The PDK used here is ASAP7 with modified .lib files: the timing, capacitance and power values were changed, while the .lef, .gds and wire RC files are unchanged. All results below are for the modified .lib, and differ from what the original PDK gives.

[src/rtl/pipe_hazard_ctrl_if.sv]
// Hazard-control bundle between the MIPS pipeline datapath and pipe_hazard_ctrl.
// The datapath side is master; the controller side is slave.
interface pipe_hazard_ctrl_if;
   logic [4:0] Rs_decode;
   logic [4:0] Rt_decode;
   logic [4:0] Rs_exe;
   logic [4:0] Rt_exe;
   logic [4:0] writereg_exe;
   logic [4:0] writereg_mem;
   logic [4:0] writereg_wb;
   logic       regwrite_exe;
   logic       regwrite_mem;
   logic       regwrite_wb;
   logic       memtoreg_exe;
   logic       memtoreg_mem;
   logic       branch_decode;
   logic       branch_taken_decode;
   logic       jump_decode;
   logic       muldiv_decode;
   logic       hilo_read_decode;
   logic       muldiv_start_exe;

   logic       stall_fetch;
   logic       stall_decode;
   logic       flush_decode;
   logic       flush_exe;
   logic [1:0] forwardA_exe;
   logic [1:0] forwardB_exe;
   logic       forwardA_decode;
   logic       forwardB_decode;
   logic       muldiv_busy;
   logic       muldiv_done;

   modport master (
      output Rs_decode, Rt_decode, Rs_exe, Rt_exe,
             writereg_exe, writereg_mem, writereg_wb,
             regwrite_exe, regwrite_mem, regwrite_wb,
             memtoreg_exe, memtoreg_mem,
             branch_decode, branch_taken_decode, jump_decode,
             muldiv_decode, hilo_read_decode, muldiv_start_exe,
      input  stall_fetch, stall_decode, flush_decode, flush_exe,
             forwardA_exe, forwardB_exe, forwardA_decode, forwardB_decode,
             muldiv_busy, muldiv_done
   );

   modport slave (
      input  Rs_decode, Rt_decode, Rs_exe, Rt_exe,
             writereg_exe, writereg_mem, writereg_wb,
             regwrite_exe, regwrite_mem, regwrite_wb,
             memtoreg_exe, memtoreg_mem,
             branch_decode, branch_taken_decode, jump_decode,
             muldiv_decode, hilo_read_decode, muldiv_start_exe,
      output stall_fetch, stall_decode, flush_decode, flush_exe,
             forwardA_exe, forwardB_exe, forwardA_decode, forwardB_decode,
             muldiv_busy, muldiv_done
   );
endinterface

[src/rtl/pipe_hazard_ctrl.sv]
// Hazard and sequencing controller for the 5-stage MIPS pipeline: stalls, flushes,
// operand forwarding and a multi-cycle MUL/DIV busy sequencer guarding HI/LO readers.
module pipe_hazard_ctrl #(
   parameter int unsigned MULDIV_CYCLES = 32,
   parameter int unsigned CNT_W         = 8
) (
   input logic               clk,
   input logic               rst,
   pipe_hazard_ctrl_if.slave hz
);
   localparam logic [CNT_W-1:0] CNT_LOAD = CNT_W'(MULDIV_CYCLES - 1);

   typedef enum logic [1:0] {IDLE, BUSY, DONE} md_state_t;

   md_state_t        state;
   logic [CNT_W-1:0] cnt;
   logic             busy_q;
   logic             done_q;

   logic             lwstall;
   logic             brstall;
   logic             mdstall;
   logic             stall;

   // $0 is hard-wired, so a write to it is never a real dependency
   function automatic logic hit(input logic [4:0] dst, input logic [4:0] src);
      return (dst != 5'd0) && (dst == src);
   endfunction

   // MUL/DIV sequencer; busy/done are registered alongside the state
   always_ff @(posedge clk) begin
      if (!rst) begin
         state  <= IDLE;
         cnt    <= '0;
         busy_q <= 1'b0;
         done_q <= 1'b0;
      end else begin
         case (state)
            IDLE: begin
               if (hz.muldiv_start_exe) begin
                  state  <= BUSY;
                  cnt    <= CNT_LOAD;
                  busy_q <= 1'b1;
               end
            end
            BUSY: begin
               if (cnt == '0) begin
                  state  <= DONE;
                  busy_q <= 1'b0;
                  done_q <= 1'b1;
               end else begin
                  cnt <= cnt - CNT_W'(1);
               end
            end
            DONE: begin
               done_q <= 1'b0;
               if (hz.muldiv_start_exe) begin
                  state  <= BUSY;
                  cnt    <= CNT_LOAD;
                  busy_q <= 1'b1;
               end else begin
                  state <= IDLE;
               end
            end
            default: begin
               state  <= IDLE;
               cnt    <= '0;
               busy_q <= 1'b0;
               done_q <= 1'b0;
            end
         endcase
      end
   end

   assign hz.muldiv_busy = busy_q;
   assign hz.muldiv_done = done_q;

   // Stall sources: load-use, branch operand not yet available in ID, HI/LO not committed
   always_comb begin
      lwstall = hz.memtoreg_exe &&
                (hit(hz.writereg_exe, hz.Rs_decode) || hit(hz.writereg_exe, hz.Rt_decode));
      brstall = hz.branch_decode &&
                ((hz.regwrite_exe &&
                  (hit(hz.writereg_exe, hz.Rs_decode) || hit(hz.writereg_exe, hz.Rt_decode))) ||
                 (hz.memtoreg_mem &&
                  (hit(hz.writereg_mem, hz.Rs_decode) || hit(hz.writereg_mem, hz.Rt_decode))));
      mdstall = (hz.muldiv_decode || hz.hilo_read_decode) &&
                ((state == BUSY) || hz.muldiv_start_exe);
      stall   = lwstall || brstall || mdstall;
   end

   // Control and forwarding outputs; reset forces a flushed, non-stalled pipeline
   always_comb begin
      hz.stall_fetch     = 1'b0;
      hz.stall_decode    = 1'b0;
      hz.flush_decode    = 1'b1;
      hz.flush_exe       = 1'b1;
      hz.forwardA_exe    = 2'b00;
      hz.forwardB_exe    = 2'b00;
      hz.forwardA_decode = 1'b0;
      hz.forwardB_decode = 1'b0;
      if (rst) begin
         hz.stall_fetch  = stall;
         hz.stall_decode = stall;
         hz.flush_exe    = stall;
         hz.flush_decode = (hz.branch_taken_decode || hz.jump_decode) && !stall;

         if (hz.regwrite_mem && hit(hz.writereg_mem, hz.Rs_exe))
            hz.forwardA_exe = 2'b10;
         else if (hz.regwrite_wb && hit(hz.writereg_wb, hz.Rs_exe))
            hz.forwardA_exe = 2'b01;

         if (hz.regwrite_mem && hit(hz.writereg_mem, hz.Rt_exe))
            hz.forwardB_exe = 2'b10;
         else if (hz.regwrite_wb && hit(hz.writereg_wb, hz.Rt_exe))
            hz.forwardB_exe = 2'b01;

         hz.forwardA_decode = hz.regwrite_mem && hit(hz.writereg_mem, hz.Rs_decode);
         hz.forwardB_decode = hz.regwrite_mem && hit(hz.writereg_mem, hz.Rt_decode);
      end
   end
endmodule

[src/flat_wrapper.sv]
// flat-port wrapper written by rule: the top's interface ports become plain ports
module pipe_hazard_ctrl_flat 
#(
   parameter int unsigned MULDIV_CYCLES = 32,
   parameter int unsigned CNT_W         = 8
)
  (clk, rst, hz_Rs_decode, hz_Rt_decode, hz_Rs_exe, hz_Rt_exe, hz_writereg_exe, hz_writereg_mem, hz_writereg_wb, hz_regwrite_exe, hz_regwrite_mem, hz_regwrite_wb, hz_memtoreg_exe, hz_memtoreg_mem, hz_branch_decode, hz_branch_taken_decode, hz_jump_decode, hz_muldiv_decode, hz_hilo_read_decode, hz_muldiv_start_exe, hz_stall_fetch, hz_stall_decode, hz_flush_decode, hz_flush_exe, hz_forwardA_exe, hz_forwardB_exe, hz_forwardA_decode, hz_forwardB_decode, hz_muldiv_busy, hz_muldiv_done);
  pipe_hazard_ctrl_if hz_i ();
  input logic clk;
  input logic rst;
  input wire logic [$bits(hz_i.Rs_decode)-1:0] hz_Rs_decode;
  input wire logic [$bits(hz_i.Rt_decode)-1:0] hz_Rt_decode;
  input wire logic [$bits(hz_i.Rs_exe)-1:0] hz_Rs_exe;
  input wire logic [$bits(hz_i.Rt_exe)-1:0] hz_Rt_exe;
  input wire logic [$bits(hz_i.writereg_exe)-1:0] hz_writereg_exe;
  input wire logic [$bits(hz_i.writereg_mem)-1:0] hz_writereg_mem;
  input wire logic [$bits(hz_i.writereg_wb)-1:0] hz_writereg_wb;
  input wire logic [$bits(hz_i.regwrite_exe)-1:0] hz_regwrite_exe;
  input wire logic [$bits(hz_i.regwrite_mem)-1:0] hz_regwrite_mem;
  input wire logic [$bits(hz_i.regwrite_wb)-1:0] hz_regwrite_wb;
  input wire logic [$bits(hz_i.memtoreg_exe)-1:0] hz_memtoreg_exe;
  input wire logic [$bits(hz_i.memtoreg_mem)-1:0] hz_memtoreg_mem;
  input wire logic [$bits(hz_i.branch_decode)-1:0] hz_branch_decode;
  input wire logic [$bits(hz_i.branch_taken_decode)-1:0] hz_branch_taken_decode;
  input wire logic [$bits(hz_i.jump_decode)-1:0] hz_jump_decode;
  input wire logic [$bits(hz_i.muldiv_decode)-1:0] hz_muldiv_decode;
  input wire logic [$bits(hz_i.hilo_read_decode)-1:0] hz_hilo_read_decode;
  input wire logic [$bits(hz_i.muldiv_start_exe)-1:0] hz_muldiv_start_exe;
  output wire logic [$bits(hz_i.stall_fetch)-1:0] hz_stall_fetch;
  output wire logic [$bits(hz_i.stall_decode)-1:0] hz_stall_decode;
  output wire logic [$bits(hz_i.flush_decode)-1:0] hz_flush_decode;
  output wire logic [$bits(hz_i.flush_exe)-1:0] hz_flush_exe;
  output wire logic [$bits(hz_i.forwardA_exe)-1:0] hz_forwardA_exe;
  output wire logic [$bits(hz_i.forwardB_exe)-1:0] hz_forwardB_exe;
  output wire logic [$bits(hz_i.forwardA_decode)-1:0] hz_forwardA_decode;
  output wire logic [$bits(hz_i.forwardB_decode)-1:0] hz_forwardB_decode;
  output wire logic [$bits(hz_i.muldiv_busy)-1:0] hz_muldiv_busy;
  output wire logic [$bits(hz_i.muldiv_done)-1:0] hz_muldiv_done;
  assign hz_i.Rs_decode = hz_Rs_decode;
  assign hz_i.Rt_decode = hz_Rt_decode;
  assign hz_i.Rs_exe = hz_Rs_exe;
  assign hz_i.Rt_exe = hz_Rt_exe;
  assign hz_i.writereg_exe = hz_writereg_exe;
  assign hz_i.writereg_mem = hz_writereg_mem;
  assign hz_i.writereg_wb = hz_writereg_wb;
  assign hz_i.regwrite_exe = hz_regwrite_exe;
  assign hz_i.regwrite_mem = hz_regwrite_mem;
  assign hz_i.regwrite_wb = hz_regwrite_wb;
  assign hz_i.memtoreg_exe = hz_memtoreg_exe;
  assign hz_i.memtoreg_mem = hz_memtoreg_mem;
  assign hz_i.branch_decode = hz_branch_decode;
  assign hz_i.branch_taken_decode = hz_branch_taken_decode;
  assign hz_i.jump_decode = hz_jump_decode;
  assign hz_i.muldiv_decode = hz_muldiv_decode;
  assign hz_i.hilo_read_decode = hz_hilo_read_decode;
  assign hz_i.muldiv_start_exe = hz_muldiv_start_exe;
  assign hz_stall_fetch = hz_i.stall_fetch;
  assign hz_stall_decode = hz_i.stall_decode;
  assign hz_flush_decode = hz_i.flush_decode;
  assign hz_flush_exe = hz_i.flush_exe;
  assign hz_forwardA_exe = hz_i.forwardA_exe;
  assign hz_forwardB_exe = hz_i.forwardB_exe;
  assign hz_forwardA_decode = hz_i.forwardA_decode;
  assign hz_forwardB_decode = hz_i.forwardB_decode;
  assign hz_muldiv_busy = hz_i.muldiv_busy;
  assign hz_muldiv_done = hz_i.muldiv_done;
  pipe_hazard_ctrl #(.MULDIV_CYCLES(MULDIV_CYCLES), .CNT_W(CNT_W)) u_core (.clk(clk), .rst(rst), .hz(hz_i));
endmodule
[config.mk]
export PLATFORM = asap7
export DESIGN_NAME = pipe_hazard_ctrl_flat
export DESIGN_NICKNAME = d
export VERILOG_FILES = /design/src/rtl/pipe_hazard_ctrl_if.sv /design/src/rtl/pipe_hazard_ctrl.sv /design/src/flat_wrapper.sv
export SDC_FILE = /design/constraint.sdc
export NUM_CORES = 1
export LEC_CHECK = 0
export ABC_AREA = 1
export BUFFER_PORTS_ARGS = -buffer_cell BUFx2_ASAP7_75t_R
export CORE_UTILIZATION = 25
export CORNER = WC
export CTS_CLUSTER_DIAMETER = 40
export DETAILED_ROUTE_END_ITERATION = 8
export GPL_TIMING_DRIVEN = 0
export HOLD_SLACK_MARGIN = 3.0
export PLACE_DENSITY = 0.51
export SLEW_MARGIN = 5
export SYNTH_ARGS = -nofsm -noshare
export SYNTH_HDL_FRONTEND = slang
export SYNTH_SLANG_ARGS = --single-unit
export TNS_END_PERCENT = 100
export WC_NLDM_LIB_FILES = /design/modified/asap7sc7p5t_AO_RVT_SS_nldm_211120.lib /design/modified/asap7sc7p5t_INVBUF_RVT_SS_nldm_220122.lib /design/modified/asap7sc7p5t_OA_RVT_SS_nldm_211120.lib /design/modified/asap7sc7p5t_SIMPLE_RVT_SS_nldm_211120.lib /design/modified/asap7sc7p5t_SEQ_RVT_SS_nldm_220123.lib
[constraint.sdc]
# times in ps, capacitances in fF
create_clock -name clk -period 520 [get_ports clk]
set_input_delay 52 -clock clk [delete_from_list [all_inputs] [get_ports clk]]
set_output_delay 52 -clock clk [all_outputs]
set_load 2 [all_outputs]
[asap7_excerpts/config.mk]
# Excerpt of asap7/config.mk
# The design's config.mk overrides what is set with ?=.
export DONT_USE_CELLS          = *x1p*_ASAP7* *xp*_ASAP7*
export DONT_USE_CELLS          += SDF* ICG*
export PLACE_DENSITY ?= 0.60
export MIN_ROUTING_LAYER       ?= M2
export MIN_CLK_ROUTING_LAYER   ?= M4
export MAX_ROUTING_LAYER       ?= M7
[asap7_excerpts/tech.lef]
# Excerpt of asap7/lef/asap7_tech_1x_201209.lef
LAYER M1
  TYPE ROUTING ;
  DIRECTION VERTICAL ;
  PITCH 0.036 ;
  WIDTH 0.018 ;
END M1
LAYER M2
  TYPE ROUTING ;
  DIRECTION HORIZONTAL ;
  WIDTH 0.018 ;
  PITCH 0.045 0.036 ;
END M2
LAYER M3
  TYPE ROUTING ;
  DIRECTION VERTICAL ;
  PITCH 0.036 ;
  WIDTH 0.018 ;
END M3
LAYER M4
  TYPE ROUTING ;
  DIRECTION HORIZONTAL ;
  PITCH 0.048 ;
  WIDTH 0.024 ;
END M4
LAYER M5
  TYPE ROUTING ;
  DIRECTION VERTICAL ;
  PITCH 0.048 ;
  WIDTH 0.024 ;
END M5
LAYER M6
  TYPE ROUTING ;
  DIRECTION HORIZONTAL ;
  PITCH 0.064 ;
  WIDTH 0.032 ;
END M6
LAYER M7
  TYPE ROUTING ;
  DIRECTION VERTICAL ;
  PITCH 0.064 ;
  WIDTH 0.032 ;
  TYPE ROUTING ;
  DIRECTION VERTICAL ;
END M7
# Excerpt of asap7/lef/asap7sc7p5t_28_R_1x_220121a.lef
SITE asap7sc7p5t
  CLASS CORE ;
  SIZE 0.054 BY 0.270 ;
END asap7sc7p5t
[asap7_excerpts/setRC.tcl]
# Excerpt of asap7/setRC.tcl
# Resistance in kohm and capacitance in fF, per um of wire. Final timing uses extracted values instead.
set_layer_rc -layer M2 -resistance 4.62311E-02 -capacitance 1.84542E-01
set_layer_rc -layer M3 -resistance 3.63251E-02 -capacitance 1.53955E-01
set_layer_rc -layer M4 -resistance 2.03083E-02 -capacitance 1.89434E-01
set_layer_rc -layer M5 -resistance 1.93005E-02 -capacitance 1.71593E-01
set_layer_rc -layer M6 -resistance 1.18619E-02 -capacitance 1.76146E-01
set_layer_rc -layer M7 -resistance 1.25311E-02 -capacitance 1.47030E-01
set_wire_rc -signal -resistance 3.23151E-02 -capacitance 1.73323E-01
set_wire_rc -clock -resistance 5.13971E-02 -capacitance 1.44549E-01
[asap7_excerpts/modified/cells.lib]
/* modified .lib (not the original values) */
/* Excerpt of the modified library that the flow read. Cells: for some kinds of gate, the type with
   the most instances after synthesis of the first run. It also covers part of the worst setup path
   after layout of the first run. Some of that path's arcs have their delay table, with only the
   index points near the path's slews and loads. Further tables are examples, with their first few
   index points only. All files have the units and conditions of the first. Everything else is left
   out. */
/* /design/modified/asap7sc7p5t_AO_RVT_SS_nldm_211120.lib (modified) */
library (asap7sc7p5t_AO_RVT_SS_nldm_211120) {
  delay_model : table_lookup;
  capacitive_load_unit (1,ff);
  leakage_power_unit : "1pW";
  time_unit : "1ps";
  voltage_unit : "1V";
  input_threshold_pct_fall : 50;
  input_threshold_pct_rise : 50;
  nom_voltage : 0.63;
  output_threshold_pct_fall : 50;
  output_threshold_pct_rise : 50;
  slew_lower_threshold_pct_fall : 10;
  slew_lower_threshold_pct_rise : 10;
  slew_upper_threshold_pct_fall : 90;
  slew_upper_threshold_pct_rise : 90;
  lu_table_template (delay_template_7x7_x1) {
    variable_1 : input_net_transition;
    variable_2 : total_output_net_capacitance;
  }
  cell (AO21x1_ASAP7_75t_R) {
    area : 0.08748;
    leakage_power () {
      value : 2872.03;
    }
    pin (Y) {
      direction : output;
      function : "(A1 * A2) + (B)";
      timing () {
        related_pin : "A1";
        timing_sense : positive_unate;
        timing_type : combinational;
        cell_rise (delay_template_7x7_x1) {
          index_1 ("5, 10");
          index_2 ("0.72, 1.44");
          values ( \
            "37.2862, 45.2205", \
            "39.1943, 47.1332" \
          );
        }
      }
    }
    pin (A1) {
      direction : input;
      capacitance : 0.746034;
    }
    pin (A2) {
      direction : input;
      capacitance : 0.765965;
    }
    pin (B) {
      direction : input;
      capacitance : 0.767254;
    }
  }
}
/* /design/modified/asap7sc7p5t_INVBUF_RVT_SS_nldm_220122.lib (modified) */
library (asap7sc7p5t_INVBUF_RVT_SS_nldm_211120) {
  lu_table_template (delay_template_7x7_x1) {
    variable_1 : input_net_transition;
    variable_2 : total_output_net_capacitance;
  }
  cell (BUFx2_ASAP7_75t_R) {
    area : 0.0729;
    leakage_power () {
      value : 2093.35;
    }
    pin (Y) {
      direction : output;
      function : "A";
    }
    pin (A) {
      direction : input;
      capacitance : 0.57741;
    }
  }
  cell (BUFx6f_ASAP7_75t_R) {
    area : 0.1458;
    pin (Y) {
      direction : output;
      function : "A";
      timing () {
        related_pin : "A";
        timing_sense : positive_unate;
        timing_type : combinational;
        cell_fall (delay_template_7x7_x1) {
          index_1 ("10, 20");
          index_2 ("2.88, 5.76");
          values ( \
            "36.9746, 41.8189", \
            "42.06, 47.001" \
          );
        }
      }
    }
    pin (A) {
      direction : input;
      capacitance : 1.27593;
    }
  }
  cell (INVx1_ASAP7_75t_R) {
    area : 0.04374;
    leakage_power () {
      value : 601.084;
    }
    pin (Y) {
      direction : output;
      function : "!A";
    }
    pin (A) {
      direction : input;
      capacitance : 0.844998;
    }
  }
  cell (INVx3_ASAP7_75t_R) {
    area : 0.0729;
    pin (Y) {
      direction : output;
      function : "!A";
      timing () {
        related_pin : "A";
        timing_sense : negative_unate;
        timing_type : combinational;
        cell_fall (delay_template_7x7_x1) {
          index_1 ("40, 80");
          index_2 ("1.44, 2.88, 5.76");
          values ( \
            "14.064, 18.3464, 24.6517", \
            "18.7929, 24.7137, 33.8529" \
          );
        }
      }
    }
    pin (A) {
      direction : input;
      capacitance : 2.39757;
    }
  }
}
/* /design/modified/asap7sc7p5t_OA_RVT_SS_nldm_211120.lib (modified) */
library (asap7sc7p5t_OA_RVT_SS_nldm_211120) {
  lu_table_template (delay_template_7x7_x1) {
    variable_1 : input_net_transition;
    variable_2 : total_output_net_capacitance;
  }
  cell (OAI21x1_ASAP7_75t_R) {
    area : 0.11664;
    leakage_power () {
      value : 2787.45;
    }
    pin (Y) {
      direction : output;
      function : "(!A1 * !A2) + (!B)";
      timing () {
        related_pin : "A2";
        timing_sense : negative_unate;
        timing_type : combinational;
        cell_rise (delay_template_7x7_x1) {
          index_1 ("20, 40, 80, 160");
          index_2 ("1.44, 2.88");
          values ( \
            "36.5151, 50.7149", \
            "43.8171, 58.7022", \
            "54.4816, 72.1286", \
            "68.579, 90.9811" \
          );
        }
      }
    }
    pin (A1) {
      direction : input;
      capacitance : 1.38812;
    }
    pin (A2) {
      direction : input;
      capacitance : 1.1804;
    }
    pin (B) {
      direction : input;
      capacitance : 1.57621;
    }
  }
}
/* /design/modified/asap7sc7p5t_SIMPLE_RVT_SS_nldm_211120.lib (modified) */
library (asap7sc7p5t_SIMPLE_RVT_SS_nldm_211120) {
  lu_table_template (delay_template_7x7_x1) {
    variable_1 : input_net_transition;
    variable_2 : total_output_net_capacitance;
  }
  power_lut_template (power_template_7x7_x1) {
    variable_1 : input_transition_time;
    variable_2 : total_output_net_capacitance;
  }
  cell (AND2x4_ASAP7_75t_R) {
    area : 0.1458;
    pin (Y) {
      direction : output;
      function : "(A * B)";
      timing () {
        related_pin : "B";
        timing_sense : positive_unate;
        timing_type : combinational;
        cell_fall (delay_template_7x7_x1) {
          index_1 ("20, 40");
          index_2 ("2.88, 5.76");
          values ( \
            "34.6888, 39.6343", \
            "42.26, 47.0741" \
          );
        }
      }
    }
    pin (A) {
      direction : input;
      capacitance : 1.18149;
    }
    pin (B) {
      direction : input;
      capacitance : 1.13444;
    }
  }
  cell (AND3x1_ASAP7_75t_R) {
    area : 0.08748;
    leakage_power () {
      value : 1507.8;
    }
    pin (Y) {
      direction : output;
      function : "(A * B * C)";
    }
    pin (A) {
      direction : input;
      capacitance : 0.680348;
    }
    pin (B) {
      direction : input;
      capacitance : 0.633805;
    }
    pin (C) {
      direction : input;
      capacitance : 0.632825;
    }
  }
  cell (NOR2x1_ASAP7_75t_R) {
    area : 0.08748;
    leakage_power () {
      value : 1650.09;
    }
    pin (Y) {
      direction : output;
      function : "(!A * !B)";
      timing () {
        related_pin : "A";
        timing_sense : negative_unate;
        timing_type : combinational;
        cell_rise (delay_template_7x7_x1) {
          index_1 ("5, 10");
          index_2 ("0.72, 1.44");
          values ( \
            "18.8253, 25.103", \
            "21.0287, 27.3529" \
          );
        }
      }
      internal_power () {
        related_pin : "B";
        rise_power (power_template_7x7_x1) {
          index_1 ("5, 10");
          index_2 ("0.72, 1.44");
          values ( \
            "0.19876, 0.201653", \
            "0.193431, 0.196901" \
          );
        }
      }
    }
    pin (A) {
      direction : input;
      capacitance : 1.01542;
    }
    pin (B) {
      direction : input;
      capacitance : 1.03211;
    }
  }
  cell (XOR2x2_ASAP7_75t_R) {
    area : 0.16038;
    leakage_power () {
      value : 2633.22;
    }
    pin (Y) {
      direction : output;
      function : "(A * !B) + (!A * B)";
      timing () {
        related_pin : "A";
        timing_sense : positive_unate;
        timing_type : combinational;
        when : "!B";
        cell_rise (delay_template_7x7_x1) {
          index_1 ("5, 10");
          index_2 ("1.44, 2.88");
          values ( \
            "40.4958, 47.9808", \
            "42.2814, 49.7504" \
          );
        }
      }
      internal_power () {
        related_pin : "B";
        when : "!A";
        rise_power (power_template_7x7_x1) {
          index_1 ("5, 10");
          index_2 ("1.44, 2.88");
          values ( \
            "0.12836, 0.132287", \
            "0.127572, 0.13134" \
          );
        }
      }
    }
    pin (A) {
      direction : input;
      capacitance : 0.940453;
    }
    pin (B) {
      direction : input;
      capacitance : 1.00028;
    }
  }
}
/* /design/modified/asap7sc7p5t_SEQ_RVT_SS_nldm_220123.lib (modified) */
library (asap7sc7p5t_SEQ_RVT_SS_nldm_220123) {
  lu_table_template (delay_template_7x7) {
    variable_1 : input_net_transition;
    variable_2 : total_output_net_capacitance;
  }
  power_lut_template (passive_power_template_7x1) {
    variable_1 : input_transition_time;
  }
  cell (DFFHQNx1_ASAP7_75t_R) {
    area : 0.2916;
    leakage_power () {
      value : 2959.35;
    }
    pin (QN) {
      direction : output;
      function : "IQN";
    }
    pin (CLK) {
      direction : input;
      capacitance : 0.549365;
      internal_power () {
        when : "(!D * !QN)";
        fall_power (passive_power_template_7x1) {
          index_1 ("5, 10");
          values ( \
            "0.649875, 0.646847" \
          );
        }
      }
    }
    pin (D) {
      direction : input;
      capacitance : 0.645413;
    }
    ff (IQN,IQNN) {
      clocked_on : "CLK";
      next_state : "!D";
    }
  }
  cell (DFFHQNx2_ASAP7_75t_R) {
    area : 0.30618;
    pin (QN) {
      direction : output;
      function : "IQN";
      timing () {
        related_pin : "CLK";
        timing_sense : non_unate;
        timing_type : rising_edge;
        cell_rise (delay_template_7x7) {
          index_1 ("40, 80, 160");
          index_2 ("1.44, 2.88, 5.76, 11.52");
          values ( \
            "143.746, 157.773, 179.932, 215.725", \
            "160.223, 174.263, 196.416, 232.216", \
            "183.568, 197.606, 219.786, 255.598" \
          );
        }
      }
    }
    pin (CLK) {
      direction : input;
      capacitance : 0.551249;
    }
    pin (D) {
      direction : input;
      capacitance : 0.645848;
    }
    ff (IQN,IQNN) {
      clocked_on : "CLK";
      next_state : "!D";
    }
  }
}
(results with the modified .lib)
# == Word-level counts from Yosys, hierarchy flattened ==
# Cells that the tools add are included.
# W data, S select, Z words.
# word_totals
regBits,12
in_bits,48
out_inout_bits,12
word_cells,82
# op_classes
addsub,1
n_eq_ne,14
muxes,23
bitwise,1
reduce_logical,39
# op_table
operator,n
$eq A5 B5 Y1,8
$logic_and A1 B1 Y1,20
$mux W8,2
$pmux W8 S2,1
$reduce_bool A5 Y1,3
$mux W2,6
$mux W1,11
$logic_not A8 Y1,1
$logic_or A1 B1 Y1,8
$reduce_and A2 Y1,4
$sub A8 B1 Y8 const B,1
$pmux W2 S3,1
$ne A2 B1 Y1 const B,2
$ne A2 B2 Y1 const B,2
$pmux W1 S2,2
$eq A2 B1 Y1 const B,1
$eq A2 B2 Y1 const B,1
$logic_not A2 Y1,1
$reduce_or A2 Y1,1
$logic_not A1 Y1,1
$not A1 Y1,1

# == Longest topological paths before layout ==
# Gate-level depths: netlist of the first run.
# depth
depth_word,11
depth_mapped,9
ltp_nobuf,8

# == Least setup slack after synthesis of the first run ==
# Ideal clock, no wire load.
# synth_path
kind,reg-to-reg
startpoint,reg u_core.cnt[0]
endpoint,reg u_core.cnt[5]
setup_time_ps,47.3
arrival_ps,548.3
required_ps,472.7
slack_ps,-75.7
path_stages_with_launch,9
n_path_buf,1
synth_period_minus_slack_ps,595.7
cell_sequence,DFFHQNx1 AND3x4 AND4x2 AND4x2 BUFx12f NOR2x2 AND2x2 INVx2 AND3x2
# synth_via
elab_chain_cells,3
word_cells_on_any_way,6
cone_classes,1 x add/sub; 1 x eq/ne; 2 x mux; 2 x reduce/logical
# synth_rtl
element,line,source
"start, declared",pipe_hazard_ctrl.sv:16,logic [CNT_W-1:0] cnt;
"start signal, assigned",pipe_hazard_ctrl.sv:52,cnt <= cnt - CNT_W'(1);
$sub A8 B1 Y8 or $logic_not A8 Y1 (tied branches),"pipe_hazard_ctrl.sv:52, pipe_hazard_ctrl.sv:47",
$mux W8 or $ne A2 B2 Y1 (tied branches),-,
$pmux W8 S2 or $reduce_and A2 Y1 (tied branches),-,
# Several ways; a longest one is shown, not always the timed one. The select of a mux whose other input is x is not followed.
# A chain may end at the register's enable or synchronous reset.

# == Final worst setup path of the first run ==
# layout_path
startpoint,reg u_core.state[0]
endpoint,out hz_stall_fetch
# layout_via
elab_chain_cells,5
# layout_rtl
element,line,source
"start, declared",pipe_hazard_ctrl.sv:15,md_state_t state;
"start signal, assigned",pipe_hazard_ctrl.sv:33,state <= IDLE;
"start signal, assigned",pipe_hazard_ctrl.sv:41,state <= BUSY;
"start signal, assigned",pipe_hazard_ctrl.sv:48,state <= DONE;
$eq A2 B1 Y1,pipe_hazard_ctrl.sv:88,((state == BUSY) || hz.muldiv_start_exe);
$logic_or A1 B1 Y1,pipe_hazard_ctrl.sv:88,
$logic_and A1 B1 Y1,pipe_hazard_ctrl.sv:87,mdstall = (hz.muldiv_decode || hz.hilo_read_decode) &&
$logic_or A1 B1 Y1,pipe_hazard_ctrl.sv:89,stall = lwstall || brstall || mdstall;
$mux W1,pipe_hazard_ctrl.sv:102,if (rst) begin
"end, declared",flat_wrapper.sv:29,output wire logic [$bits(hz_i.stall_fetch)-1:0] hz_stall_fetch;
# No other way between the ends.

# == Cells and area after synthesis of the first run, for the excerpt's cell types ==
# synth_cells_by_type
lib_cell,n,total_area_um2
INVx1,27,1.181
NOR2x1,26,2.274
XOR2x2,24,3.849
AND3x1,19,1.662
OAI21x1,13,1.516
DFFHQNx1,12,3.499
AO21x1,5,0.437
BUFx2,2,0.146
AND2x4,1,0.146
BUFx6f,1,0.146
INVx3,1,0.073
types not in the excerpt (18),57,7.100
total,188,22.030

# == Cell delays on the worst setup path of the routed design of the first run ==
# With extracted wires. A load is pins plus wire; the timer also models wire resistance, so a delay can differ from the table's value at that load.
# layout_path_start
kind,reg-to-output
launch_clock_arrival_ps,93.6
# layout_path_arcs
lib_cell,pins,edge_in_out,input_wire_delay_ps,in_slew_ps,fanout,output_load_fF,arc_delay_ps
DFFHQNx2,CLK->QN,rise->rise,0.0,52.7,2,3.47,167.4
INVx3,A->Y,rise->fall,0.4,77.9,2,1.82,20.1
AND2x4,B->Y,fall->fall,0.1,21.8,2,2.52,34.7
OAI22x1,B2->Y,fall->rise,0.4,17.6,1,1.74,43.1
OAI21x1,B->Y,rise->fall,0.2,74.5,2,1.88,55.2
OAI21x1,A2->Y,fall->rise,0.2,60.3,2,1.63,51.3
INVx1,A->Y,rise->fall,0.1,65.3,2,1.30,26.0
BUFx3,A->Y,fall->fall,0.0,27.2,1,1.30,47.1
BUFx6f,A->Y,fall->fall,0.1,17.8,1,2.16,39.7
# layout_capture
arrival_ps,579.8
required_ps,468.0
slack_ps,-111.8

(results with the modified .lib)
==> metrics.md, run 1 <==
| Metric | Value |
|---|---|
| Status | finished, violations left |
| Failing checks | setup timing |
| Share of layout cells above drive strength 1 | 57.46% |
| Initial DRT Pass Iterations | 3 |
| Final WL | 479 µm |
| FFs w/ async S/R, synth | 0% |
| Gate power share | 52.7% |
| Initial Util | 25.69% |
| RR Startpoint | u_core.state[0] |
| Area leader, netlist | XOR2x2 |
| Worst path arrival time | 580 ps |
| Routed wl M3 | 214 µm |
| CTS Buffer Depth | 2 |
| Syn Nets | 236 |
| Layout Area Growth over Synthesis | 37.86% |
| Clock power frac | 13.3% |
| Synth Register Bits | 12 |
| Post-route ant nets | 0 |
| Period utilization | 121.5% |
| Max-Cap Viols | 0 |
| Antenna cells | 0 |
| M2 WL | 189 µm |
| Clock transition at path regs | 57 ps |
| Worst Hold Launch | rst |
| First-pass GRT wire length | 774 µm |
| Clk sinks | 12 |
| FMAX | 1583 MHz |
| Number of global-route vias before repair | 1764 |
| Routability cong. | 0.5372 |
| Port bufs | 59 |
| Data required time of the worst path | 468 ps |
| Mapped Cells | 188 |
| Post-placement setup slack | -126.3 ps |
| Overall Global Routing Usage | 4.685% |
| Detailed Place HPWL | 404.6 µm |
| Final Instance Area | 30.37 µm² |
| M4 WL | 58 µm |
| VDD IR max | 1.454 mV |
| Post-layout util | 35.41% |
| Final Max Slew Viols | 0 |
| Die width | 11.39 µm |
| Sequential area share after synthesis | 15.88% |
| Via density | 5.170 |
| Mapped Avg Cell Area | 0.1172 µm² |
| Final Critical Period | 631.8 ps |
| Rel. slew slack | 55.18% |
| Sw power | 33.40 µW |
| IO Pins | 60 |
| Critical path origin | u_core.state[0] |
| Dominant synthesized flop cell | DFFHQNx1 |
| Synth top area cells | XOR2x2 (17%), DFFHQNx1 (16%), NOR2x1 (10%) |
| Setup Skew | 8.434 ps |
| Clk root buf | BUFx2 |
| Total Nets Final | 318 |
| CTS buffer count | 3 |
| Switching part of the total | 30.45% |
| Fill count | 436 |
| Share of total power in sequential cells | 34.0% |
| Die area | 129.7 µm² |
| H-Tree Depth | 1 |
| Pleak | 384.3 nW |
| CP Launch Type | flop |
| DR DRC count | 0 |
| Synth top area share | 17.47% |
| Final Hold Viols | 0 |
| Layout Cells excl Fill | 336 |
| Ys Warns | 1 |
| Setup CP Type | flop to output pin |
| # rows | 34 |
| Core area | 85.76 µm² |
| Routed wire per std cell | 1.426 µm |
| Int Power | 75.91 µW |
| Finish-stage setup viols | 11 |
| Vias | 1737 |
| Most common cell in the synthesized netlist | INVx1 |
| Slew @ Worst Pin | 143.4 ps |
| Inst Count DP | 315 |
| CTS tree | done |
| Post-synth top cells | INVx1 (27), NOR2x1 (26), XOR2x2 (24), AND3x1 (19), AND2x2 (14) |
| Synth unique cells | 29 |
| Worst hold path type | input pin to flop |
| Worst-Skew Late Latency | 96 ps |
| RSZ-0062 raised after global routing | yes |
| PnR worst setup slack | -111.8 ps |
| Crit-path max FO | 2 |
| Nature of the critical path endpoint | output pin |
| Largest net degree at the start of global routing | 11 |
| Area after DPL | 28.31 µm² |
| Post-Synthesis Cell Area | 22.03 µm² |
| 1st-iter DRT viols | 11 |
| Die height | 11.39 µm |
| GR Overflow Total | 0 |
| Pwr dens | 3612 mW/mm² |
power groups by stage:
stage                     registers, mW  clock network [mW]  logic, mW
after floorplan                  0.0392                   0     0.0359
after global placement           0.0396                   0     0.0496
after detailed placement         0.0396                   0     0.0497
after CTS                        0.0373              0.0150     0.0538
after global routing             0.0375              0.0156     0.0605
final                            0.0373              0.0146     0.0579
logic make-up (layout without fill, tap and decap cells):
group | Yosys count | after routing | share of synthesized area, %
AO/OA/AOI/OAI | 29 | 29 | 14.96
AND/OR/NAND/NOR | 76 | 76 | 33.49
flip-flops | 12 | 12 | 15.88
XOR/XNOR | 37 | 37 | 26.94
buffers and inverters | 34 | 114 | 8.736
final timing paths:
path / end / slack [ps] / cells after the start
min: u_core.cnt[7] / 33 / 3
min reg2reg: u_core.cnt[7] / 147 / 2
max reg2reg: u_core.cnt[5] / -76 / 10
max: hz_stall_fetch / -112 / 8
layout by cell type, fill, tap and decap left out, drive strengths merged:
cell type,n
BUF,84
OA22,1
DFFHQN,12
AOI22,1
NOR3,3
OA21,3
AND2,15
XOR2,24
NOR2,28
OAI21,13
INV,30
AND3,22
AO21,5
OAI22,1
XNOR2,13
AOI21,1
AO22,1
OA211,3
AND4,5
AND5,3
registers in the layout, summed over array words and instances, names as in the netlist:
| register | flops |
|---|---|
| u_core.cnt | 8 |
| u_core.hz.muldiv_busy | 1 |
| u_core.hz.muldiv_done | 1 |
| u_core.state | 2 |
layout make-up:
cell class                 count  area, µm²  share of cell area (%)
multi-input combinational    142      16.61                   54.68
timing repair buffer          77      6.109                   20.12
sequential                    12      3.514                   11.57
tap                           68      1.983                   6.529
inverter                      30      1.371                   4.513
buffer                         4     0.5686                   1.872
clock buffer                   3     0.2187                  0.7201
metrics by stage:
step / setup TNS [ps] / hold slack (ps) / total power, mW
after floorplan: -227.5 / 95.67 / 0.07513
after global placement: -593.5 / 148.7 / 0.08917
after detailed placement: -595.9 / 147.9 / 0.08926
after CTS: -597.4 / 30.08 / 0.1062
after global routing: -878.5 / 30.08 / 0.1135
final: -688.2 / 32.61 / 0.1097
per-layer routing:
| metal | GRT usage [%] | share of wire, % |
|---|---|---|
| M2 | 10.14 | 39 |
| M4 | 3.290 | 12 |
| M3 | 8.697 | 45 |
| M7 | 0 | 0 |
| M5 | 0.8278 | 3.5 |
| M6 | 0 | 0 |
worst max-delay path, cell delays in order (launching register included):
cell	delay, ps
DFFHQNx2	167
INVx3	20
AND2x4	35
OAI22x1	43
OAI21x1	55
OAI21x1	51
INVx1	26
BUFx3	47
BUFx6f	40
repair_timing:
action,CTS,global route
resized for setup,6,8
setup buffers,8,10
pin swaps,2,4
endpoints found under the setup margin,12,11
hold buffers,0,0
Note: power is estimated with default switching activity, not from simulation.
==> inputs of run 2 (changes only) <==
--- a/config.mk
+++ b/config.mk
@@ -13,7 +13,7 @@
 export DETAILED_ROUTE_END_ITERATION = 8
 export GPL_TIMING_DRIVEN = 0
 export HOLD_SLACK_MARGIN = 3.0
-export PLACE_DENSITY = 0.51
+export PLACE_DENSITY = 0.45
 export SLEW_MARGIN = 5
 export SYNTH_ARGS = -nofsm -noshare
 export SYNTH_HDL_FRONTEND = slang
(results with the modified .lib)
==> metrics.md, run 2 (same netlist as run 1, synthesis figures left out) <==
| Metric | Value |
|---|---|
| H-Tree Depth | 1 (unchanged) |
| Routability cong. | 0.5314 (-1.1%) |
| Failing checks | setup timing |
| Final Instance Area | 30.08 µm² (-0.96%) |
| Fill count | 464 (+6.4%) |
| Worst-Skew Late Latency | 96 ps (about the same) |
| Max reg flops | 8 (unchanged) |
| Die height | 11.39 µm (unchanged) |
| RR Startpoint | u_core.state[0] |
| Pleak | 379.3 nW (-1.3%) |
| Final Critical Period | 635.8 ps (+4.026 ps) |
| M4 WL | 48 µm (-17%) |
| Rel. slew slack | 55.96% (+0.79 points) |
| Clock transition at path regs | 55 ps (-2 ps) |
| Port bufs | 59 (unchanged) |
| Setup Skew | 7.148 ps (-1.285 ps) |
| Final Hold Viols | 0 (unchanged) |
| Data required time of the worst path | 468 ps (about the same) |
| Largest net degree at the start of global routing | 11 (unchanged) |
| Post-placement setup slack | -127.5 ps (-1.254 ps) |
| Slew @ Worst Pin | 140.9 ps (-2.515 ps) |
| VDD IR max | 1.051 mV (-28%) |
| Setup CP Type | flop to output pin |
| Most flops, register | u_core.cnt |
| M2 WL | 195 µm (+3.2%) |
| Share of layout cells above drive strength 1 | 56.98% (-0.48 points) |
| IO Pins | 60 (unchanged) |
| Clk sinks | 12 (unchanged) |
| Power Total | 108.3 µW (-1.2%) |
| Initial DRT Pass Iterations | 4 (+1) |
| PnR worst setup slack | -115.8 ps (-4.026 ps) |
| First-pass GRT wire length | 783 µm (+1.2%) |
| Initial Util | 25.69% (unchanged) |
| Overall Global Routing Usage | 4.809% (+0.12 points) |
| Post-route ant nets | 0 (unchanged) |
| GR Overflow Total | 0 (unchanged) |
| DR DRC count | 0 (unchanged) |
| Routed wire per std cell | 1.453 µm (+2.0%) |
| Area after DPL | 28.31 µm² (unchanged) |
| Worst hold path type | input pin to flop |
| Nature of the critical path endpoint | output pin |
| # rows | 34 (unchanged) |
| FF+latch area | 3.514 µm² (unchanged) |
| 1st-iter DRT viols | 15 (+4) |
| Status | finished, violations left |
| Multi-input logic area | 16.61 µm² (unchanged) |
| Post-layout util | 35.07% (-0.34 points) |
| Leading cell type in the layout, fill and taps excluded | BUFx2 |
| Die width | 11.39 µm (unchanged) |
| Pwr dens | 3602 mW/mm² (-0.27%) |
| Routed wl M3 | 220 µm (+2.8%) |
| Final WL | 484 µm (+1.0%) |
| FMAX | 1573 MHz (-0.63%) |
| Max-Cap Viols | 0 (unchanged) |
| WHS Endpoint | u_core.cnt[7] |
| Layout Area Growth over Synthesis | 36.53% |
| Total Nets Final | 315 (-0.94%) |
| CTS tree | done |
| Finish-stage setup viols | 11 (unchanged) |
| Hold Crit Depth | 3 (unchanged) |
| CTS buffer count | 3 (unchanged) |
| R2r worst-path depth | 10 (unchanged) |
| FF-to-FF setup slack | -83 ps (-7 ps) |
| Inst Count DP | 315 (unchanged) |
| Reg2Reg Capture Point | u_core.cnt[5] |
| RSZ-0062 raised after global routing | yes |
| Worst path arrival time | 584 ps (+4 ps) |
| Core area | 85.76 µm² (unchanged) |
| Number of global-route vias before repair | 1812 (+2.7%) |
| Clk root buf | BUFx2 |
| Most frequent cells in the layout | BUFx2 (73), INVx1 (27), NOR2x1 (26) |
| Largest registers | u_core.cnt x8, u_core.state x2 |
| Vias | 1753 (+0.92%) |
| CP Launch Type | flop |
| Via density | 5.264 (+1.8%) |
| Worst Hold Launch | rst |
| Layout Cells excl Fill | 333 (-0.89%) |
| Period utilization | 122.3% (+0.77 points) |
| Die area | 129.7 µm² (unchanged) |
| CTS Buffer Depth | 2 (unchanged) |
| Crit-path max FO | 2 (unchanged) |
| Antenna cells | 0 (unchanged) |
| Final Max Slew Viols | 0 (unchanged) |
| Detailed Place HPWL | 412.4 µm (+1.9%) |
-- run 2: changes by cell type in the layout (fill, tap and decap cells not counted), sizes merged --
cell / change
BUF: -3
-- run 2: through the flow --
| stage | hold WS, ps | TNS, ps |
|---|---|---|
| 2_1_floorplan | 95.67 | -227.5 |
| 3_3_place_gp | 148.4 | -617.0 |
| 3_5_place_dp | 147.6 | -596.9 |
| 4_1_cts | 34.50 | -627.8 |
| 5_1_grt | 30.24 | -924.2 |
| 6_report | 37.17 | -710.8 |
-- run 2: power by group --
part	total (mW)	internal (mW)	switching, mW
sequential	0.0372	0.0348	0.00234
clock	0.0147	0.00687	0.00786
combinational	0.0564	0.0330	0.0231
total	0.108	0.0747	0.0333
-- run 2: routing by layer --
| layer | vias up | global-route usage, % | share of wire (%) |
|---|---|---|---|
| M1 | 764 | - | - |
| M2 | 868 | 10.48 | 40 |
| M3 | 88 | 8.844 | 45 |
| M4 | 33 | 2.747 | 9.9 |
| M5 | 0 | 1.523 | 4.3 |
| M6 | 0 | 0 | 0 |
| M7 | - | 0 | 0 |
-- run 2: final cells by class --
type	count	area share [%]
multi-input combinational	142	55.21
tap	68	6.592
sequential	12	11.68
clock buffer	3	0.7271
inverter	30	4.556
buffer	4	1.890
timing repair buffer	74	19.34
-- run 2: critical path: stages (launching register included) --
cell	delay, ps
DFFHQNx2	167
INVx3	20
AND2x4	35
OAI22x1	44
OAI21x1	57
OAI21x1	52
INVx1	26
BUFx3	47
BUFx6f	40
-- run 2: worst max path at each step --
stage / endpoint / slack (ps) / start
3_5_place_dp: hz_stall_fetch / -128 / u_core.state[0]
4_1_cts: hz_stall_fetch / -133 / u_core.state[0]
2_1_floorplan: u_core.cnt[5] / -71 / u_core.cnt[0]
3_3_place_gp: hz_stall_fetch / -128 / u_core.state[0]
5_1_grt: hz_stall_fetch / -148 / u_core.state[0]
6_report: hz_stall_fetch / -116 / u_core.state[0]
-- run 2: timing repair --
| item | CTS | global route |
|---|---|---|
| setup buffers | 8 | 7 |
| hold buffers | 0 | 0 |
| pin swaps | 2 | 8 |
| gates resized for setup | 6 | 8 |
| setup endpoints to repair | 12 | 11 |
==> inputs of run 3 (changes only) <==
--- a/config.mk
+++ b/config.mk
@@ -5,15 +5,14 @@
 export SDC_FILE = /design/constraint.sdc
 export NUM_CORES = 1
 export LEC_CHECK = 0
-export ABC_AREA = 1
 export BUFFER_PORTS_ARGS = -buffer_cell BUFx2_ASAP7_75t_R
-export CORE_UTILIZATION = 25
+export CORE_UTILIZATION = 45
 export CORNER = WC
 export CTS_CLUSTER_DIAMETER = 40
 export DETAILED_ROUTE_END_ITERATION = 8
 export GPL_TIMING_DRIVEN = 0
 export HOLD_SLACK_MARGIN = 3.0
-export PLACE_DENSITY = 0.45
+export PLACE_DENSITY = 0.75
 export SLEW_MARGIN = 5
 export SYNTH_ARGS = -nofsm -noshare
 export SYNTH_HDL_FRONTEND = slang
(results with the modified .lib)
==> metrics.md, run 3 <==
| Metric | Value |
|---|---|
| Post-Synthesis Cell Area | 18.65 µm² (-15%) |
| Share of layout cells above drive strength 1 | 69.63% (+13 points) |
| Die height | 8.437 µm (-26%) |
| Ys Warns | 1 (unchanged) |
| Failing checks | setup timing |
| Nature of the critical path endpoint | output pin |
| Worst path arrival time | 651 ps (+67 ps) |
| Post-synthesis simple-gate area fraction | 24.08% (-9.4 points) |
| Most common cell in the synthesized netlist | XNOR2x2 |
| VDD IR max | 1.553 mV (+48%) |
| Final WL | 450 µm (-7.0%) |
| Final Critical Period | 702.6 ps (+66.75 ps) |
| CTS Hold Bufs | 0 (unchanged) |
| Vias | 1625 (-7.3%) |
| Clock transition at path regs | 63 ps (+8 ps) |
| Number of global-route vias before repair | 1751 (-3.4%) |
| Port bufs | 58 (-1.7%) |
| Post-synthesis adder-cell area fraction | 0% (unchanged) |
| Largest net degree at the start of global routing | 11 (unchanged) |
| Die width | 8.437 µm (-26%) |
| Post-route ant nets | 0 (unchanged) |
| Area leader, netlist | XNOR2x2 |
| FFs w/ async S/R, synth | 0% (unchanged) |
| Pwr dens | 4089 mW/mm² (+14%) |
| First-pass GRT wire length | 705 µm (-10%) |
| Syn Nets | 190 (-19%) |
| Setup CP Type | flop to output pin |
| Mapped Cells | 142 (-24%) |
| Initial DRT Pass Iterations | 2 (-2) |
| TNS Setup | -879.6 ps (-168.8 ps) |
| Clk sinks | 12 (unchanged) |
| Total Nets Final | 263 (-17%) |
| Setup Skew | 9.628 ps (+2.479 ps) |
| Largest family of logic cells by synthesized area | XOR/XNOR gates |
| CTS buffer count | 3 (unchanged) |
| RSZ-0062 raised after global routing | yes |
| Final Hold Viols | 0 (unchanged) |
| FF-to-FF setup slack | -77 ps (+6 ps) |
| Synth top area cells | XNOR2x2 (37%), DFFHQNx1 (19%), AND3x1 (5.2%) |
| M2 WL | 129 µm (-34%) |
| Core area | 39.57 µm² (-54%) |
| Overall Global Routing Usage | 7.935% (+3.1 points) |
| Max-Cap Viols | 0 (unchanged) |
| Crit-path max FO | 3 (+1) |
| FMAX | 1423 MHz (-9.5%) |
| Post-placement setup slack | -124.3 ps (+3.260 ps) |
| H-Tree Depth | 1 (unchanged) |
| Leading cell type in the layout, fill and taps excluded | BUFx2 |
| Most flops, register | u_core.cnt |
| Antenna cells | 0 (unchanged) |
| Dominant synthesized flop cell | DFFHQNx1 |
| Status | finished, violations left |
| Max reg flops | 8 (unchanged) |
| Finish-stage setup viols | 8 (-3) |
| # rows | 23 (-32%) |
| Data required time of the worst path | 468 ps (about the same) |
| 1st-iter DRT viols | 23 (+8) |
| Slew @ Worst Pin | 135.9 ps (-5.070 ps) |
| Clk root buf | BUFx2 |
| Sequential area share after synthesis | 18.76% (+2.9 points) |
| DR DRC count | 0 (unchanged) |
| PnR worst setup slack | -182.6 ps (-66.75 ps) |
| Layout Area Growth over Synthesis | 39.64% |
| IO Pins | 60 (unchanged) |
| Mapped Avg Cell Area | 0.1313 µm² (+12%) |
| Via density | 6.250 (+19%) |
| Worst-Skew Late Latency | 98 ps (+2 ps) |
| Most frequent cells in the layout | BUFx2 (68), XNOR2x2 (43), DFFHQNx1 (12) |
| Period utilization | 135.1% (+13 points) |
| Post-synth top cells | XNOR2x2 (43), DFFHQNx1 (12), AND3x1 (11) |
| M4 WL | 50 µm (+4.2%) |
| CP Launch Type | flop |
| Final Max Slew Viols | 0 (unchanged) |
| Routability cong. | 0.5177 (-2.6%) |
| Synth top area share | 36.98% (+20 points) |
| Pleak | 319.6 nW (-16%) |
| Synth unique cells | 24 (-17%) |
| Rel. slew slack | 57.55% (+1.6 points) |
| Xor/xnor share of the synthesized area | 37.84% (+11 points) |
| Routed wire per std cell | 1.731 µm (+19%) |
| Largest registers | u_core.cnt x8, u_core.state x2 |
| Worst hold path type | input pin to flop |
| Routed wl M3 | 235 µm (+6.8%) |
| Detailed Place HPWL | 390.1 µm (-5.4%) |
| CTS Buffer Depth | 2 (unchanged) |
| Initial Util | 47.13% (+21 points) |
| Area fraction in compound gates after synthesis | 15.01% (+0.055 points) |
| Synth Register Bits | 12 (unchanged) |
| GR Overflow Total | 0 (unchanged) |
| Die area | 71.18 µm² (-45%) |
| CTS tree | done |
==> run 3: cell types whose count changed in the layout (fill, tap and decap cells not counted), sizes merged, moves of 4 or more <==
cell / before / now
XOR2: 24 / 1
NAND2: 0 / 8
OA21: 3 / 7
OAI21: 13 / 1
NOR2: 28 / 4
INV: 30 / 8
AND5: 3 / 8
XNOR2: 13 / 43
AND3: 22 / 11
AND2: 15 / 7
==> run 3: cells by family after synthesis <==
| family | after synthesis |
|---|---|
| AO/OA/AOI/OAI | 25 |
| flip-flops | 12 |
| XOR/XNOR | 44 |
| buffers and inverters | 14 |
| AND/OR/NAND/NOR | 47 |
==> run 3: report_power, final <==
part	leakage, nW	internal [mW]	switching (mW)	total (mW)
sequential	31.2	0.0347	0.00101	0.0357
combinational	283	0.0304	0.0207	0.0514
clock	5.23	0.0109	0.00849	0.0194
==> run 3: stage by stage <==
stage	hold slack, ps	total power [mW]	instance area (µm²)	std cells	utilization (%)
floorplan	102.6	0.07093	19.09	142	-
global placement	145.5	0.08346	24.65	246	62.31
detailed placement	147.4	0.08447	24.65	246	62.31
CTS	20.93	0.1063	25.95	260	65.59
global route	18.21	0.1089	26.04	260	65.81
finish	20.74	0.1065	26.04	260	65.81
==> run 3: what timing repair did <==
item                                    4_1_cts  5_1_grt
setup buffers                                10        1
pin swaps                                     4        5
resized for setup                             7        3
endpoints found under the setup margin       11       11
==> run 3: final cells by class <==
cell class	count	area [µm²]
multi-input cells	116	14.65
flip-flops and latches	12	3.499
repair buffers	68	5.161
well taps	46	1.341
fillers	203	13.53
plain buffers	6	0.6561
inverters	8	0.3937
clock buffers	4	0.3353
==> run 3: path summary, 6_finish.rpt <==
path | end | from | depth (start not counted)
setup / recovery | hz_flush_exe | u_core.state[0] | 7
hold / removal | u_core.cnt[6] | rst | 2
setup reg to reg | u_core.cnt[2] | u_core.state[0] | 7
hold reg to reg | u_core.hz.muldiv_done | u_core.hz.muldiv_done | 3
==> run 3: routing by layer <==
layer,share of wire [%],global-route usage [%]
M7,0,0
M3,52,18.20
M2,29,12.35
M6,0,0
M5,7.8,4.096
M4,11,3.962
==> run 3: worst max-delay path, stage by stage (launching register included) <==
cell and delay, ps:
DFFHQNx1 150, BUFx6f 57, INVx4 12, AND2x4 31, OA22x2 60, OR3x1 102, OR2x2 90, BUFx3 51
